This run uses the IHP SG13G2 PDK with a modified .lib file. The gates' delay, capacitance and power values were changed, so the results differ from those of the original IHP SG13G2. The other PDK files (.lef, .gds, wire RC) are unchanged.

$ cat src/rtl/encoders_decoder.sv
// Quadrature decoder for four rotary encoders plus eight buttons, with snapshot-and-clear readout.
// Optional feature: define ENCODERS_ERR_CNT_EN to build per-encoder invalid-transition counters.
module encoders_decoder #(
  parameter int STEPS_PER_DETENT = 4
) (
  input  logic        clk,
  input  logic        reset,
  input  logic [15:0] debounced,
  input  logic        snap_req,
  output logic        snap_ack,
  output logic [31:0] delta,
  output logic [7:0]  buttons,
  output logic        changed,
  output logic [15:0] err_cnt
);

  localparam logic signed [3:0] STEP_POS = 4'(STEPS_PER_DETENT);
  localparam logic signed [3:0] STEP_NEG = 4'(-STEPS_PER_DETENT);

  // init_q marks the first cycle out of reset, where prev {B,A} is loaded without evaluation.
  logic              init_q, init_d;
  logic [1:0]        prev_q [4];
  logic [1:0]        prev_d [4];
  logic signed [2:0] sub_q  [4];
  logic signed [2:0] sub_d  [4];
  logic signed [7:0] acc_q  [4];
  logic signed [7:0] acc_d  [4];
  logic [31:0]       delta_q, delta_d;
  logic [7:0]        buttons_q, buttons_d;
  logic              snap_ack_q, snap_ack_d;
  logic              changed_q, changed_d;
`ifdef ENCODERS_ERR_CNT_EN
  logic [3:0]        err_q [4];
  logic [3:0]        err_d [4];
`endif

  always_comb begin
    logic [1:0]        cur;
    logic [1:0]        prv;
    logic              inv;
    logic signed [1:0] dir;
    logic signed [3:0] sum;
    logic signed [1:0] step;
    logic signed [7:0] base;
    logic signed [8:0] s9;
    logic              any_nz;

    cur        = '0;
    prv        = '0;
    inv        = 1'b0;
    dir        = '0;
    sum        = '0;
    step       = '0;
    base       = '0;
    s9         = '0;
    any_nz     = 1'b0;
    init_d     = 1'b0;
    delta_d    = delta_q;
    buttons_d  = buttons_q;
    snap_ack_d = snap_req;

    if (snap_req) begin
      buttons_d = debounced[15:8];
    end

    for (int i = 0; i < 4; i++) begin
      cur = debounced[2*i +: 2];
      prv = prev_q[i];
      inv = !init_q && ((cur ^ prv) == 2'b11);
      dir = '0;
      if (!init_q && !inv && (cur != prv)) begin
        case ({prv, cur})
          4'b0001, 4'b0111, 4'b1110, 4'b1000: dir = 2'sb01;
          default:                            dir = 2'sb11;
        endcase
      end
      prev_d[i] = cur;

      sum  = {sub_q[i][2], sub_q[i]} + {{2{dir[1]}}, dir};
      step = '0;
      if (sum == STEP_POS) begin
        sub_d[i] = '0;
        step     = 2'sb01;
      end else if (sum == STEP_NEG) begin
        sub_d[i] = '0;
        step     = 2'sb11;
      end else begin
        sub_d[i] = sum[2:0];
      end

      // A step on the snapshot edge lands in the freshly cleared accumulator.
      if (snap_req) begin
        delta_d[8*i +: 8] = acc_q[i];
      end
      base = snap_req ? 8'sd0 : acc_q[i];
      s9   = {base[7], base} + {{7{step[1]}}, step};
      if (s9[8] != s9[7]) begin
        acc_d[i] = s9[8] ? 8'sh80 : 8'sh7F;
      end else begin
        acc_d[i] = s9[7:0];
      end
      any_nz = any_nz | (acc_d[i] != 8'sd0);

`ifdef ENCODERS_ERR_CNT_EN
      err_d[i] = err_q[i];
      if (inv && (err_q[i] != 4'hF)) begin
        err_d[i] = err_q[i] + 4'd1;
      end
`endif
    end

    changed_d = any_nz | (debounced[15:8] != buttons_d);
  end

  always_ff @(posedge clk) begin
    if (reset) begin
      init_q     <= 1'b1;
      delta_q    <= '0;
      buttons_q  <= '0;
      snap_ack_q <= 1'b0;
      changed_q  <= 1'b0;
      for (int i = 0; i < 4; i++) begin
        prev_q[i] <= '0;
        sub_q[i]  <= '0;
        acc_q[i]  <= '0;
`ifdef ENCODERS_ERR_CNT_EN
        err_q[i]  <= '0;
`endif
      end
    end else begin
      init_q     <= init_d;
      delta_q    <= delta_d;
      buttons_q  <= buttons_d;
      snap_ack_q <= snap_ack_d;
      changed_q  <= changed_d;
      for (int i = 0; i < 4; i++) begin
        prev_q[i] <= prev_d[i];
        sub_q[i]  <= sub_d[i];
        acc_q[i]  <= acc_d[i];
`ifdef ENCODERS_ERR_CNT_EN
        err_q[i]  <= err_d[i];
`endif
      end
    end
  end

  assign snap_ack = snap_ack_q;
  assign delta    = delta_q;
  assign buttons  = buttons_q;
  assign changed  = changed_q;
`ifdef ENCODERS_ERR_CNT_EN
  assign err_cnt  = {err_q[3], err_q[2], err_q[1], err_q[0]};
`else
  assign err_cnt  = '0;
`endif

endmodule

$ cat config.mk
export PLATFORM = ihp-sg13g2
export DESIGN_NAME = encoders_decoder
export DESIGN_NICKNAME = d
export VERILOG_FILES = /design/src/rtl/encoders_decoder.sv
export SDC_FILE = /design/constraint.sdc
export NUM_CORES = 1
export LEC_CHECK = 0
export BUFFER_PORTS_ARGS = -buffer_cell sg13g2_buf_4
export CAP_MARGIN = 5
export CORE_ASPECT_RATIO = 0.5
export CORE_UTILIZATION = 52
export CTS_BUF_LIST = sg13g2_buf_8
export CTS_CLUSTER_DIAMETER = 120
export DETAILED_ROUTE_END_ITERATION = 10
export GPL_ROUTABILITY_DRIVEN = 0
export LIB_FILES = /design/modified/sg13g2_stdcell_typ_1p20V_25C.lib
export PLACE_DENSITY = 0.77
export REMOVE_ABC_BUFFERS = 1
export SYNTH_ARGS = -nofsm -noshare
export SYNTH_HDL_FRONTEND = slang
export SYNTH_SLANG_ARGS = --single-unit
$ cat constraint.sdc
create_clock -name clk -period 3.3 [get_ports clk]
set_input_delay 0.99 -clock clk [delete_from_list [all_inputs] [get_ports clk]]
set_output_delay 0.99 -clock clk [all_outputs]
set_load 0.02 [all_outputs]
$ cat ihp-sg13g2_excerpts/config.mk
# From ihp-sg13g2/config.mk (excerpt)
# The design's config.mk overrides what is set with ?=.
export DONT_USE_CELLS += \
sg13g2_lgcp_1 \
sg13g2_sighold \
sg13g2_slgcp_1 \
sg13g2_dfrbp_2
export IO_PLACER_V ?= Metal2
export IO_PLACER_H ?= Metal3
export MIN_ROUTING_LAYER    ?= Metal2
export MAX_ROUTING_LAYER    ?= Metal5
$ cat ihp-sg13g2_excerpts/tech.lef
# From ihp-sg13g2/lef/sg13g2_tech.lef (excerpt)
LAYER Metal2
  TYPE ROUTING ;
  DIRECTION VERTICAL ;
  PITCH 0.48 ;
  WIDTH 0.20 ;
END Metal2
LAYER Metal3
  TYPE ROUTING ;
  DIRECTION HORIZONTAL ;
  PITCH 0.42 ;
  WIDTH 0.20 ;
END Metal3
LAYER Metal4
  TYPE ROUTING ;
  DIRECTION VERTICAL ;
  PITCH 0.48 ;
  WIDTH 0.20 ;
END Metal4
LAYER Metal5
  TYPE ROUTING ;
  DIRECTION HORIZONTAL ;
  PITCH 0.42 ;
  WIDTH 0.20 ;
END Metal5
# From ihp-sg13g2/lef/sg13g2_stdcell.lef (excerpt)
SITE CoreSite
  CLASS CORE ;
  SIZE 0.48 BY 3.78 ;
END CoreSite
$ cat ihp-sg13g2_excerpts/setRC.tcl
# From ihp-sg13g2/setRC.tcl (excerpt)
# kohm/um and pF/um, for estimates until the routed wires are extracted.
set_layer_rc -layer Metal2 -resistance 2.53519E-03 -capacitance 1.69121E-04
set_layer_rc -layer Metal3 -resistance 1.54329E-03 -capacitance 1.82832E-04
set_layer_rc -layer Metal4 -resistance 6.31424E-04 -capacitance 1.66454E-04
set_layer_rc -layer Metal5 -resistance 6.84051E-04 -capacitance 8.57431E-05
set_wire_rc -signal -resistance 2.07259E-03 -capacitance 1.73072E-04
set_wire_rc -clock -resistance 2.48603E-03 -capacitance 1.44812E-04
$ cat ihp-sg13g2_excerpts/modified/cells.lib
/* modified .lib (not the original values) */
/* Excerpt of the modified library that the flow read. It holds, for a selection of cell families,
   the type with the most total area after synthesis (run 1). Some cells of the worst setup path
   after synthesis (run 1) are included. Delay tables are given for some arcs of that path, cut to
   the rows and columns near its slews and loads. Of an arc's conditions, only those that set its
   delay on the path are kept. The other tables are samples, cut to their first index points.
   Everything else is left out. */
/* /design/modified/sg13g2_stdcell_typ_1p20V_25C.lib (modified) */
library (sg13g2_stdcell_typ_1p20V_25C) {
  delay_model : table_lookup;
  capacitive_load_unit (1,pf);
  leakage_power_unit : "1pW";
  time_unit : "1ns";
  voltage_unit : "1V";
  input_threshold_pct_fall : 50;
  input_threshold_pct_rise : 50;
  nom_voltage : 1.2;
  output_threshold_pct_fall : 50;
  output_threshold_pct_rise : 50;
  slew_lower_threshold_pct_fall : 20;
  slew_lower_threshold_pct_rise : 20;
  slew_upper_threshold_pct_fall : 80;
  slew_upper_threshold_pct_rise : 80;
  power_lut_template (POWER_7x7ds1) {
    variable_1 : input_transition_time;
    variable_2 : total_output_net_capacitance;
  }
  lu_table_template (TIMING_DELAY_7x7ds1) {
    variable_1 : input_net_transition;
    variable_2 : total_output_net_capacitance;
  }
  power_lut_template (passive_POWER_7x1ds1) {
    variable_1 : input_transition_time;
  }
  cell (sg13g2_a21oi_1) {
    area : 9.072;
    cell_leakage_power : 97.3055;
    pin (Y) {
      direction : "output";
      function : "!((A1*A2)+B1)";
      timing () {
        related_pin : "A1";
        timing_sense : negative_unate;
        timing_type : combinational;
        cell_fall (TIMING_DELAY_7x7ds1) {
          index_1 ("0.0186, 0.0966");
          index_2 ("0.001, 0.0234");
          values ( \
            "0.0505436, 0.171875", \
            "0.0878497, 0.225647" \
          );
        }
      }
      internal_power () {
        related_pin : "B1";
        rise_power (POWER_7x7ds1) {
          index_1 ("0.0186, 0.0966, 0.174");
          index_2 ("0.001, 0.0234, 0.039");
          values ( \
            "0.00423318, 0.00507779, 0.00499987", \
            "0.00412097, 0.00460802, 0.00469868", \
            "0.00441166, 0.00446352, 0.00457584" \
          );
        }
      }
    }
    pin (A1) {
      direction : "input";
      capacitance : 0.00322489;
    }
    pin (A2) {
      direction : "input";
      capacitance : 0.00326295;
    }
    pin (B1) {
      direction : "input";
      capacitance : 0.00307977;
    }
  }
  cell (sg13g2_and3_1) {
    area : 12.7008;
    cell_leakage_power : 65.9979;
    pin (X) {
      direction : "output";
      function : "(A*B*C)";
    }
    pin (A) {
      direction : "input";
      capacitance : 0.00278929;
    }
    pin (B) {
      direction : "input";
      capacitance : 0.00276585;
    }
    pin (C) {
      direction : "input";
      capacitance : 0.00277473;
    }
  }
  cell (sg13g2_and4_2) {
    area : 16.3296;
    pin (X) {
      direction : "output";
      function : "(A*B*C*D)";
      timing () {
        related_pin : "A";
        timing_sense : positive_unate;
        timing_type : combinational;
        cell_rise (TIMING_DELAY_7x7ds1) {
          index_1 ("0.0186, 0.0966");
          index_2 ("0.001, 0.0468");
          values ( \
            "0.125198, 0.212764", \
            "0.153319, 0.241077" \
          );
        }
      }
    }
    pin (A) {
      direction : "input";
      capacitance : 0.00261104;
    }
    pin (B) {
      direction : "input";
      capacitance : 0.00274184;
    }
    pin (C) {
      direction : "input";
      capacitance : 0.00273943;
    }
    pin (D) {
      direction : "input";
      capacitance : 0.00274681;
    }
  }
  cell (sg13g2_buf_1) {
    area : 7.2576;
    cell_leakage_power : 79.4282;
    pin (X) {
      direction : "output";
      function : "A";
    }
    pin (A) {
      direction : "input";
      capacitance : 0.0026029;
    }
  }
  cell (sg13g2_buf_2) {
    area : 9.072;
    pin (X) {
      direction : "output";
      function : "A";
      timing () {
        related_pin : "A";
        timing_sense : positive_unate;
        timing_type : combinational;
        cell_rise (TIMING_DELAY_7x7ds1) {
          index_1 ("0.0186, 0.0966, 0.174");
          index_2 ("0.001, 0.0468");
          values ( \
            "0.0863452, 0.194351", \
            "0.144003, 0.253673", \
            "0.181309, 0.293261" \
          );
        }
      }
    }
    pin (A) {
      direction : "input";
      capacitance : 0.00301215;
    }
  }
  cell (sg13g2_dfrbpq_1) {
    area : 48.9888;
    cell_leakage_power : 469.675;
    pin (Q) {
      direction : "output";
      function : "IQ";
      timing () {
        related_pin : "CLK";
        timing_sense : non_unate;
        timing_type : rising_edge;
        cell_rise (TIMING_DELAY_7x7ds1) {
          index_1 ("0.0186, 0.0966");
          index_2 ("0.001, 0.0234, 0.039");
          values ( \
            "0.198516, 0.281376, 0.336387", \
            "0.246231, 0.329822, 0.38498" \
          );
        }
      }
    }
    pin (CLK) {
      direction : "input";
      capacitance : 0.00310204;
      internal_power () {
        rise_power (passive_POWER_7x1ds1) {
          index_1 ("0.0186, 0.0966");
          values ( \
            "0.0180063, 0.0173766" \
          );
        }
      }
    }
    pin (D) {
      direction : "input";
      capacitance : 0.00158997;
    }
    pin (RESET_B) {
      direction : "input";
      capacitance : 0.00569706;
    }
    ff (IQ,IQN) {
      clear : "RESET_B'";
      clocked_on : "CLK";
      next_state : "D";
    }
  }
  cell (sg13g2_inv_1) {
    area : 5.4432;
    cell_leakage_power : 31.5016;
    pin (Y) {
      direction : "output";
      function : "!(A)";
      timing () {
        related_pin : "A";
        timing_sense : negative_unate;
        timing_type : combinational;
        cell_rise (TIMING_DELAY_7x7ds1) {
          index_1 ("0.0186, 0.0966, 0.174");
          index_2 ("0.001, 0.0234");
          values ( \
            "0.0326979, 0.134986", \
            "0.0633351, 0.202533", \
            "0.0786403, 0.256038" \
          );
        }
      }
    }
    pin (A) {
      direction : "input";
      capacitance : 0.00275275;
    }
  }
  cell (sg13g2_mux2_1) {
    area : 18.144;
    cell_leakage_power : 189.681;
    pin (X) {
      direction : "output";
      function : "(!S*A0)+(S*A1)";
      timing () {
        related_pin : "A0";
        timing_sense : positive_unate;
        timing_type : combinational;
        cell_rise (TIMING_DELAY_7x7ds1) {
          index_1 ("0.0186, 0.0966, 0.174");
          index_2 ("0.001, 0.0234, 0.039");
          values ( \
            "0.0762072, 0.144328, 0.187146", \
            "0.110464, 0.178905, 0.221816", \
            "0.133775, 0.203078, 0.246127" \
          );
        }
      }
    }
    pin (A0) {
      direction : "input";
      capacitance : 0.00250249;
    }
    pin (A1) {
      direction : "input";
      capacitance : 0.00259615;
    }
    pin (S) {
      direction : "input";
      capacitance : 0.00454528;
    }
  }
  cell (sg13g2_nand2_1) {
    area : 7.2576;
    cell_leakage_power : 73.9335;
    pin (Y) {
      direction : "output";
      function : "!(A*B)";
      internal_power () {
        related_pin : "B";
        rise_power (POWER_7x7ds1) {
          index_1 ("0.0186, 0.0966, 0.174");
          index_2 ("0.001, 0.0234, 0.039");
          values ( \
            "0.00370203, 0.00398203, 0.00393519", \
            "0.00341251, 0.00372368, 0.00373355", \
            "0.0036333, 0.00360665, 0.00367707" \
          );
        }
      }
    }
    pin (A) {
      direction : "input";
      capacitance : 0.00236646;
    }
    pin (B) {
      direction : "input";
      capacitance : 0.00244206;
    }
  }
  cell (sg13g2_nand4_1) {
    area : 10.8864;
    pin (Y) {
      direction : "output";
      function : "!(A*B*C*D)";
      timing () {
        related_pin : "C";
        timing_sense : negative_unate;
        timing_type : combinational;
        cell_fall (TIMING_DELAY_7x7ds1) {
          index_1 ("0.0186, 0.0966, 0.174");
          index_2 ("0.001, 0.0234");
          values ( \
            "0.0720626, 0.233974", \
            "0.0954044, 0.261263", \
            "0.111714, 0.284985" \
          );
        }
      }
    }
    pin (A) {
      direction : "input";
      capacitance : 0.00235424;
    }
    pin (B) {
      direction : "input";
      capacitance : 0.00246848;
    }
    pin (C) {
      direction : "input";
      capacitance : 0.00248384;
    }
    pin (D) {
      direction : "input";
      capacitance : 0.00245946;
    }
  }
  cell (sg13g2_nor2_1) {
    area : 7.2576;
    cell_leakage_power : 68.8265;
    pin (Y) {
      direction : "output";
      function : "!(A+B)";
      timing () {
        related_pin : "B";
        timing_sense : negative_unate;
        timing_type : combinational;
        cell_fall (TIMING_DELAY_7x7ds1) {
          index_1 ("0.0966, 0.174");
          index_2 ("0.001, 0.0234");
          values ( \
            "0.0514038, 0.142539", \
            "0.0649069, 0.183447" \
          );
        }
      }
    }
    pin (A) {
      direction : "input";
      capacitance : 0.00349678;
    }
    pin (B) {
      direction : "input";
      capacitance : 0.00335692;
    }
  }
  cell (sg13g2_o21ai_1) {
    area : 9.072;
    cell_leakage_power : 93.7136;
    pin (Y) {
      direction : "output";
      function : "!((A1+A2)*B1)";
      timing () {
        related_pin : "A2";
        timing_sense : negative_unate;
        timing_type : combinational;
        cell_rise (TIMING_DELAY_7x7ds1) {
          index_1 ("0.0186, 0.0966");
          index_2 ("0.001, 0.0234");
          values ( \
            "0.0736896, 0.272619", \
            "0.110751, 0.31751" \
          );
        }
      }
    }
    pin (A1) {
      direction : "input";
      capacitance : 0.00364127;
    }
    pin (A2) {
      direction : "input";
      capacitance : 0.00360785;
    }
    pin (B1) {
      direction : "input";
      capacitance : 0.0034664;
    }
  }
  cell (sg13g2_or4_1) {
    area : 14.5152;
    cell_leakage_power : 68.26;
    pin (X) {
      direction : "output";
      function : "(A+B+C+D)";
      timing () {
        related_pin : "B";
        timing_sense : positive_unate;
        timing_type : combinational;
        cell_fall (TIMING_DELAY_7x7ds1) {
          index_1 ("0.0966, 0.174, 0.3294");
          index_2 ("0.001, 0.0234");
          values ( \
            "0.336719, 0.477804", \
            "0.368804, 0.510878", \
            "0.418587, 0.565432" \
          );
        }
      }
    }
    pin (A) {
      direction : "input";
      capacitance : 0.0031313;
    }
    pin (B) {
      direction : "input";
      capacitance : 0.00302155;
    }
    pin (C) {
      direction : "input";
      capacitance : 0.00298191;
    }
    pin (D) {
      direction : "input";
      capacitance : 0.00288257;
    }
  }
  cell (sg13g2_tiehi) {
    area : 7.2576;
    cell_leakage_power : 41.2269;
    pin (L_HI) {
      direction : "output";
      function : "1";
    }
  }
  cell (sg13g2_xnor2_1) {
    area : 14.5152;
    cell_leakage_power : 83.7498;
    pin (Y) {
      direction : "output";
      function : "!(A^B)";
      timing () {
        related_pin : "A";
        timing_sense : positive_unate;
        timing_type : combinational;
        when : "B";
        cell_rise (TIMING_DELAY_7x7ds1) {
          index_1 ("0.0186, 0.0966");
          index_2 ("0.001, 0.0234");
          values ( \
            "0.108658, 0.209945", \
            "0.154826, 0.257581" \
          );
        }
      }
    }
    pin (A) {
      direction : "input";
      capacitance : 0.00466609;
    }
    pin (B) {
      direction : "input";
      capacitance : 0.0042233;
    }
  }
}
Results with the modified .lib:
Use of the excerpt's cells after synthesis (run 1)
- cells by type (cell ; count ; total area (um^2)):
    dfrbpq_1 ; 95 ; 4653.9
    a21oi_1 ; 113 ; 1025.1
    nand2_1 ; 127 ; 921.7
    buf_1 ; 71 ; 515.3
    nor2_1 ; 71 ; 515.3
    o21ai_1 ; 50 ; 453.6
    xnor2_1 ; 30 ; 435.5
    mux2_1 ; 13 ; 235.9
    nand4_1 ; 16 ; 174.2
    inv_1 ; 30 ; 163.3
    or4_1 ; 10 ; 145.2
    and3_1 ; 9 ; 114.3
    buf_2 ; 9 ; 81.6
    and4_2 ; 1 ; 16.3
    tiehi ; 1 ; 7.3
    other types (24) ; 234 ; 2682.9
    all cells ; 880 ; 12141.3

Cell delays on the worst setup path before layout (run 1)
No wires, ideal clock.
- kind: input-to-reg
- arrival at the input port: 0.9900 ns
- arc by arc (cell ; timing arc ; edges ; input transition (ns) ; load (pF) ; arc delay (ns) ; arrival at the output (ns)):
    xnor2_1 ; A to Y ; rise to rise ; 0.0000 ; 0.0031 ; 0.1069 ; 1.0969
    buf_2 ; A to X ; rise to rise ; 0.0874 ; 0.0246 ; 0.1936 ; 1.2905
    nand4_1 ; C to Y ; rise to fall ; 0.0964 ; 0.0026 ; 0.1070 ; 1.3975
    buf_1 ; A to X ; fall to fall ; 0.0730 ; 0.0228 ; 0.2004 ; 1.5980
    or4_1 ; B to X ; fall to fall ; 0.1207 ; 0.0034 ; 0.3619 ; 1.9598
    o21ai_1 ; A2 to Y ; fall to rise ; 0.0709 ; 0.0060 ; 0.1439 ; 2.1038
    nor2_1 ; B to Y ; rise to fall ; 0.1277 ; 0.0028 ; 0.0648 ; 2.1686
    or4_1 ; D to X ; fall to fall ; 0.0433 ; 0.0034 ; 0.2564 ; 2.4250
    o21ai_1 ; A2 to Y ; fall to rise ; 0.0707 ; 0.0028 ; 0.1153 ; 2.5402
    and2_1 ; B to X ; rise to rise ; 0.0912 ; 0.0026 ; 0.0921 ; 2.6323
    and4_2 ; A to X ; rise to rise ; 0.0247 ; 0.0032 ; 0.1316 ; 2.7639
    a21oi_1 ; A1 to Y ; rise to fall ; 0.0383 ; 0.0016 ; 0.0633 ; 2.8272
- data arrival time: 2.8272 ns
- data required time: 3.1353 ns
- slack: 0.3081 ns

Results with the modified .lib:
==> results of run 1 <==
[metal layers]
metal / wire, µm / share of wire
Metal2: 12210 / 0.51
Metal3: 10490 / 0.44
Metal4: 1042 / 0.044
Metal5: 35 / 0.0015
[final cells by class]
cell class	instances	area, µm²	area share
tie cells	111	805.6	0.05630
inverters	30	163.3	0.01141
clock buffers	17	401.0	0.02802
clock inverters	1	5.443	0.0003804
multi-input cells	656	6385	0.4462
flip-flops and latches	95	4654	0.3252
repair buffers	189	1896	0.1325
[placed cells by master, fill, tap and decap left out, drive strengths merged]
master,count
xor2,17
nand4,16
nand2,128
and4,6
a21o,12
nor2,71
buf,206
xnor2,30
nor3,23
and3,9
or2,12
a22oi,17
nand3,32
a221oi,8
o21ai,50
or3,8
or4,10
and2,9
nor4,19
a21oi,116
tielo,16
dfrbpq,95
nand3b,3
inv,31
nand2b,15
mux2,14
tiehi,95
nor2b,31
[tightest hold or removal path: stages, from the launching register on]
cell and delay (ps):
dfrbpq_1 240, nand2_1 40, a21oi_1 70
[power groups by stage]
| stage | clock (mW) | sequential (mW) | combinational (mW) |
|---|---|---|---|
| 4_1_cts | 0.952 | 2.73 | 0.710 |
| 5_1_grt | 0.996 | 2.73 | 0.780 |
| 3_3_place_gp | 0 | 2.77 | 0.693 |
| 6_report | 0.933 | 2.73 | 0.718 |
| 3_5_place_dp | 0 | 2.77 | 0.706 |
| 2_1_floorplan | 0 | 2.78 | 0.463 |
[timing repair]
item / 4_1_cts / 5_1_grt
endpoints found under the hold margin: 0 / 0
setup buffers: 0 / 1
endpoints found under the setup margin: 0 / 1
[per-stage QoR]
step	hold slack (ps)	setup TNS [ps]	setup slack, ps
finish	390.8	0	190.9
global route	417.3	0	15.13
CTS	395.6	0	254.7
detailed placement	375.6	-167.2	-167.2
global placement	372.6	-66.99	-66.99
floorplan	340.7	-101.9	-101.9
[kinds of logic (layout without fill, tap and decap cells)]
kind of cell	Yosys count	after routing
AOI/OAI and AO/OA	203	203
buffers and inverters	127	237
other	2	111
muxes	14	14
xor gates and xnor gates	47	47
DFF	95	95
and+or+nand+nor	392	392
[flip-flops by register name, summed over array words and instances, names as in the netlist]
name,count
init_q,1
buttons,8
acc_q,32
changed,1
delta,32
snap_ack,1
prev_q,8
sub_q,12
[worst paths after layout]
path                              startpoint         to  depth (start not counted)
worst max-delay path            debounced[2]    changed                         13
worst min-delay path               delta[27]  delta[27]                          2
worst max register to register        init_q    changed                         12
worst min register to register     delta[27]  delta[27]                          2
==> reports/qor.yml, run 1 <==
status:
  status: "finished with violations"
  violations: "fanout limit"
logic_synthesis:
  yosys-top-cells-area: "dfrbpq_1 (38%), a21oi_1 (8.4%), nand2_1 (7.6%), buf_1 (4.2%), nor2_1 (4.2%)"
  synth_compound_area_frac: 0.1627
  synth_mux_area_frac: 0.02107
  avgSynthCellArea_um2: 13.80
  synth-simple-area-share: 0.2859
  synth_comb_area_leader: "simple AND/OR/NAND/NOR gates"
  yosysMostFrequentCell: "nand2_1"
  yosys.area.top_type: "dfrbpq_1"
  netlist_area_um2: 12140
  syn_inst: 880
  synth_xor_area_frac: 0.05619
  ys_seq_area_frac: 0.3833
  synth_top_area_share: 0.3833
  ys_warn_count: 1
  synthTopCellsByCount: "nand2_1 (127), a21oi_1 (113), dfrbpq_1 (95)"
  synthDistinctLibCells: 39
  ys.flop_type: "dfrbpq_1"
  ys_seq_elements: 95
floorplanning:
  core_um2: 22810
  io_pins: 77
  tap_cells: 0
  initial_core_util: 0.5323
  die_h_um: 143.1
  fp.dieW_um: 251.1
  fp-row-count: 28
  die_area_um2: 35920
critical_path:
  cp-end-kind: "register"
  rrSetupSlack_ps: 430
  slowest_delay_ps: 310
  critPathBufInv: 3
  crit_chain: "buf_4 > xnor2_1 > mux2_1 > a22oi_1 > buf_2 > buf_2 > a21oi_1 > a21oi_1 > nand3_1 > nor4_2 > nand3_1 > nor4_2 > a21oi_1"
  cp_common_cell: "a21oi_1"
  path_delay_family: "compound AO/OA/AOI/OAI gates"
  cp_max_fo: 7
  crit_slowest_cell: "buf_2"
  crit_path_start_kind: "input port"
  crit_arrival_ps: 3340
  crit_type: "in -> reg"
  critPathRequiredTime_ps: 3540
global_routing:
  antenna_found_initial: 0
  use_metal2: 0.2236
  grtUsagemetal4: 0.003133
  grt_pass1_vias: 6487
  grt_busiest_layer: "Metal2"
  track_usage: 0.09071
  metal3_usage: 0.1455
  grt_first_pass_wirelength_mm: 39.41
  gr-total-overflow: 0
  grt_max_degree: 17
power_and_ir_drop:
  p_total_mw: 4.379
  p_leak_nw: 438.1
  clkPwrFrac: 0.213
  switching_share: 0.1574
  power.share.sequential: 0.623
  p_int_mw: 3.690
  ir_worst_vdd_v: 0.004651
  p_comb_frac: 0.164
  p_per_area_nw_per_um2: 306.0
  p_switching_mw: 0.6895
routing:
  wire_per_inst_um: 21.63
  antenna_left: 0
  drc_errors: 0
  dr.first_iter.drc_count: 523
  drt_first_pass_iters: 5
  viasPerCell: 5.898
  routed_wl_mm: 23.77
  num_vias: 6482
timing:
  fin_skew_ps: 8.611
  maxSlewViolCount: 0
  max_freq_ghz: 0.3216
  slew-limit-headroom: 0.7969
  setup_viol: 0
  final.period_utilization: 0.9421
  drv_fanout: 1
  worst_slew_pin_slew_ps: 509.3
  period_needed_ps: 3109
  rsz0062_at_grt: "false"
  hold_violations: 0
place:
  numPortBuffers: 60
  placed_cells: 1080
  dp_hpwl_mm: 18.93
  dpl_cell_area_um2: 13900
layout:
  final_util: 0.6273
  antenna_cells: 0
  finalInstanceArea_um2: 14310
  drive_above_1_share: 0.09827
  fin_cells: 1099
  area_growth_syn_to_layout_pct: 17.86
  nFillCells: 1224
  fin_nets: 1119
clocking:
  clock_latency_ps: 400
  tritoncts: "built"
  cts_hold_buf: 0
  cts.reportedPaths.clkPinSlew_ps: 50
  cts.repair.resized: 0
  cts.sinks: 95
  numCtsBuffers: 17
  clk_path_buf_depth: 2
  htree_levels: 4
  root_buffer: "buf_8"
worst_hold_path:
  hp-class: "reg -> reg"
flow_run:
  drv_cap: 0
Power figures use the tool's default switching activity.
==> run 2: changes to the inputs <==
--- a/config.mk
+++ b/config.mk
@@ -14,7 +14,7 @@
 export DETAILED_ROUTE_END_ITERATION = 10
 export GPL_ROUTABILITY_DRIVEN = 0
 export LIB_FILES = /design/modified/sg13g2_stdcell_typ_1p20V_25C.lib
-export PLACE_DENSITY = 0.77
+export PLACE_DENSITY = 0.84
 export REMOVE_ABC_BUFFERS = 1
 export SYNTH_ARGS = -nofsm -noshare
 export SYNTH_HDL_FRONTEND = slang
Results with the modified .lib:
==> run 2 against run 1 <==
The run still ends with fanout limit unresolved; die area is the same; critical endpoint unchanged; via count increased by 3.4%; core utilization hardly changed; clock skew increased by 0.79 ps; hold slack got worse by 6.4 ps.
==> reports/qor.yml, run 2 (same netlist as run 1, synthesis figures left out) <==
routing:
  num_vias: 6700
  antenna_left: 0
  routed_wl_mm: 23.59
  wire_per_inst_um: 21.41
  viasPerCell: 6.080
  drc_errors: 0
  dr.first_iter.drc_count: 526
  drt_first_pass_iters: 5
critical_path:
  crit_type: "in -> reg"
  cp_max_fo: 8
  cp-end-kind: "register"
  critPathRequiredTime_ps: 3550
  crit_path_start_kind: "input port"
  crit_arrival_ps: 3280
status:
  status: "finished with violations"
  violations: "fanout limit"
layout:
  layout_commonest_cell: "nand2_1"
  fin_cells: 1102
  final_cell_mix: "nand2_1 (127), buf_1 (116), a21oi_1 (113)"
  final_util: 0.6278
  antenna_cells: 0
  drive_above_1_share: 0.09710
  area_growth_syn_to_layout_pct: 17.95
  fin_nets: 1122
  finalInstanceArea_um2: 14320
clocking:
  cts.repair.resized: 0
  clock_latency_ps: 410
  htree_levels: 4
  clk_path_buf_depth: 2
  root_buffer: "buf_8"
  cts_hold_buf: 0
  numCtsBuffers: 17
  tritoncts: "built"
  cts.sinks: 95
  cts.reportedPaths.clkPinSlew_ps: 50
  post-cts-setup-buffer-count: 0
global_routing:
  grt_first_pass_wirelength_mm: 38.86
  grt_max_degree: 17
  track_usage: 0.08900
  antenna_found_initial: 0
  gr-total-overflow: 0
  grt_pass1_vias: 6496
floorplanning:
  die_area_um2: 35920
  fp-row-count: 28
  io_pins: 77
  die_h_um: 143.1
  tap_cells: 0
  core_um2: 22810
  fp.dieW_um: 251.1
  initial_core_util: 0.5323
place:
  dp_hpwl_mm: 18.69
  pre_cts_ws_ps: -131.2
  dpl_cell_area_um2: 13910
  numPortBuffers: 60
  placed_cells: 1084
power_and_ir_drop:
  p_per_area_nw_per_um2: 305.3
  p_leak_nw: 441.6
  ir_worst_vdd_v: 0.004677
timing:
  final.period_utilization: 0.9180
  max_freq_ghz: 0.3301
  period_needed_ps: 3029
  timing.hold.ws_ps: 384.5
  slew-limit-headroom: 0.8097
  hold_violations: 0
  worst_slew_pin_slew_ps: 477.2
  setup_viol: 0
  fin_skew_ps: 9.400
  fin_ws_ps: 270.5
  rsz0062_at_grt: "false"
  drv_fanout: 1
  maxSlewViolCount: 0
flow_run:
  drv_cap: 0
worst_hold_path:
  hp-class: "reg -> reg"
[run 2: cell types whose count changed in the layout (fill, tap and decap cells not counted)]
cell / previous run / this run
buf_1: 112 / 116
buf_2: 13 / 12
buf_4: 60 / 61
buf_8: 21 / 20
[run 2: final timing paths]
path / depth (start not counted) / slack (ps) / startpoint / endpoint
hold reg to reg: 2 / 380 / acc_q[1][5] / delta[13]
hold / removal: 2 / 380 / acc_q[1][5] / delta[13]
setup reg to reg: 10 / 470 / init_q / changed
setup / recovery: 13 / 270 / debounced[2] / changed
[run 2: stage by stage]
| step | power [mW] | TNS, ps |
|---|---|---|
| 6_report | 4.373 | 0 |
| 3_3_place_gp | 3.457 | -62.04 |
| 4_1_cts | 4.378 | 0 |
| 3_5_place_dp | 3.475 | -131.2 |
| 2_1_floorplan | 3.241 | -101.9 |
| 5_1_grt | 4.502 | 0 |
[run 2: final cells by class]
class / count / area, µm²
Inverter: 30 / 163.3
Sequential cell: 95 / 4654
Clock inverter: 1 / 5.443
Clock buffer: 17 / 401.0
Fill cell: 1202 / 8490
Multi-Input combinational cell: 656 / 6385
Tie cell: 111 / 805.6
Timing Repair Buffer: 192 / 1907
[run 2: worst max-delay path, cell delays in order]
cell	delay, ps
buf_4	110
xnor2_1	260
mux2_1	230
a22oi_1	250
buf_2	300
buf_2	210
a21oi_1	90
a21oi_1	160
nand3_1	130
nor4_2	190
nand3_1	130
nor4_2	120
a21oi_1	110
[run 2: per-layer routing]
| metal | GRT usage | wire length (µm) | share of wire | vias up |
|---|---|---|---|---|
| Metal1 | - | - | - | 3394 |
| Metal2 | 0.2240 | 12110 | 0.51 | 3019 |
| Metal3 | 0.1407 | 10320 | 0.44 | 276 |
| Metal4 | 0.001253 | 1072 | 0.045 | 11 |
| Metal5 | 0 | 89 | 0.0038 | - |
[run 2: where the power goes]
group	switching [mW]	internal, mW
Clock	0.308	0.617
Combinational	0.321	0.396
Sequential	0.0523	2.68
==> run 3: changes to the inputs <==
==> constraint.sdc (replaced) <==
create_clock -name clk -period 3.3 [get_ports clk]
set_input_delay 0.495 -clock clk [delete_from_list [all_inputs] [get_ports clk]]
set_output_delay 0.495 -clock clk [all_outputs]
set_load 0.02 [all_outputs]
Results with the modified .lib:
==> run 3 against run 2 <==
The run still ends with fanout limit unresolved; clock power increased by 0.6%; sequential power about the same; sequential cell count unchanged; die area unchanged; combinational power decreased by 4.7%; first-iteration DRC count increased by 11%; power decreased by 0.70%; core utilization decreased by 2.0 points; via count decreased by 4.3%; routed wire length decreased by 2.4%; final area decreased by 3.2%; critical path type is now reg -> reg.
==> reports/qor.yml, run 3 (same netlist as run 1, synthesis figures left out) <==
status:
  status: "finished with violations"
  violations: "fanout limit"
critical_path:
  cp-end-kind: "register"
  cp_max_fo: 7
  crit_path_start_kind: "register"
  reg2reg_from: "init_q"
  crit_path_start: "init_q"
  critPathRequiredTime_ps: 3530
  crit_arrival_ps: 3170
  crit_type: "reg -> reg"
routing:
  dr.first_iter.drc_count: 585
  wire_per_inst_um: 21.96
  viasPerCell: 6.113
  num_vias: 6413
  drc_errors: 0
  routed_wl_mm: 23.03
  drt_first_pass_iters: 6
  antenna_left: 0
floorplanning:
  die_h_um: 143.1
  initial_core_util: 0.5323
  fp-row-count: 28
  tap_cells: 0
  core_um2: 22810
  fp.dieW_um: 251.1
  die_area_um2: 35920
  io_pins: 77
timing:
  drv_fanout: 1
  slew-limit-headroom: 0.7867
  setup_viol: 0
  hold_violations: 0
  period_needed_ps: 2933
  max_freq_ghz: 0.3410
  fin_skew_ps: 8.196
  final.period_utilization: 0.8887
  maxSlewViolCount: 0
  rsz0062_at_grt: "false"
  worst_slew_pin_slew_ps: 534.8
  tns_ps: 0
layout:
  finalInstanceArea_um2: 13860
  area_growth_syn_to_layout_pct: 14.18
  fin_nets: 1069
  final_cell_mix: "nand2_1 (127), a21oi_1 (113), dfrbpq_1 (95), tiehi (95), buf_1 (76)"
  antenna_cells: 0
  nFillCells: 1232
  drive_above_1_share: 0.08961
  layout_commonest_cell: "nand2_1"
power_and_ir_drop:
  ir_worst_vdd_v: 0.004556
  p_per_area_nw_per_um2: 313.2
  p_int_mw: 3.661
  p_switching_mw: 0.6802
  clkPwrFrac: 0.214
  p_leak_nw: 456.0
  p_comb_frac: 0.157
  power.share.sequential: 0.628
  switching_share: 0.1567
global_routing:
  antenna_found_initial: 0
  grt_max_degree: 17
  gr-total-overflow: 0
  grt_pass1_vias: 6221
  track_usage: 0.08679
  grt_first_pass_wirelength_mm: 37.57
place:
  dpl_cell_area_um2: 13460
  numPortBuffers: 60
  dp_hpwl_mm: 18.11
clocking:
  clock_latency_ps: 400
  tritoncts: "built"
  htree_levels: 4
  numCtsBuffers: 17
  root_buffer: "buf_8"
  cts.sinks: 95
  cts.repair.resized: 0
  cts.reportedPaths.clkPinSlew_ps: 50
  cts_hold_buf: 0
  clk_path_buf_depth: 2
  post-cts-setup-buffer-count: 0
flow_run:
  drv_cap: 0
worst_hold_path:
  hp-start: "debounced[1]"
  hp-class: "in -> reg"
[run 3: cell types whose count changed in the layout (fill, tap and decap cells not counted)]
cell   previous run  this run
buf_8            20        17
buf_4            61        60
buf_2            12         3
buf_1           116        76
[run 3: area by class of cell]
class | instances | area [µm²] | area share
timing repair buffer | 139 | 1450 | 0.1046
tie | 111 | 805.6 | 0.05811
clock inverter | 1 | 5.443 | 0.0003926
inverter | 30 | 163.3 | 0.01178
sequential | 95 | 4654 | 0.3357
clock buffer | 17 | 401.0 | 0.02892
multi-input combinational | 656 | 6385 | 0.4605
[run 3: through the flow]
| stage | hold slack, ps | util | setup slack [ps] | power [mW] | cells |
|---|---|---|---|---|---|
| 2_1_floorplan | 340.7 | - | 393.1 | 3.241 | 892 |
| 3_3_place_gp | 360.9 | 0.5900 | 306.3 | 3.421 | 1031 |
| 3_5_place_dp | 375.2 | 0.5900 | 246.1 | 3.440 | 1031 |
| 4_1_cts | 279.9 | 0.6078 | 446.2 | 4.345 | 1049 |
| 5_1_grt | 262.8 | 0.6078 | 188.5 | 4.463 | 1049 |
| 6_report | 307.8 | 0.6078 | 367.2 | 4.342 | 1049 |
[run 3: layer usage]
metal,global-route usage,routed length (µm),part of all wire,vias to the layer above
Metal3,0.1346,9942,0.43,240
Metal1,-,-,-,3282
Metal5,0,134,0.0058,-
Metal2,0.2216,11910,0.52,2871
Metal4,0.001379,1044,0.045,20
[run 3: critical path: stages, from the launching register on]
cell	delay, ps
dfrbpq_1	390
buf_1	260
buf_1	260
nor2_1	100
and4_1	110
o21ai_1	250
nand2_1	240
buf_1	270
nor2_1	170
a22oi_1	130
a21oi_1	200
nand3_1	130
nor4_2	130
a21oi_1	130
[run 3: worst paths after layout]
check        cells after the start            to  slack, ps
max                             13       changed        370
max reg2reg                     13       changed        370
min                              2  prev_q[0][1]        310
min reg2reg                      2     delta[12]        390
[run 3: power by group through the flow]
stage	combinational, mW	clock [mW]	sequential, mW
after floorplan	0.463	0	2.78
after global placement	0.654	0	2.77
after detailed placement	0.669	0	2.77
after CTS	0.673	0.946	2.73
after global routing	0.741	0.990	2.73
final	0.683	0.931	2.73
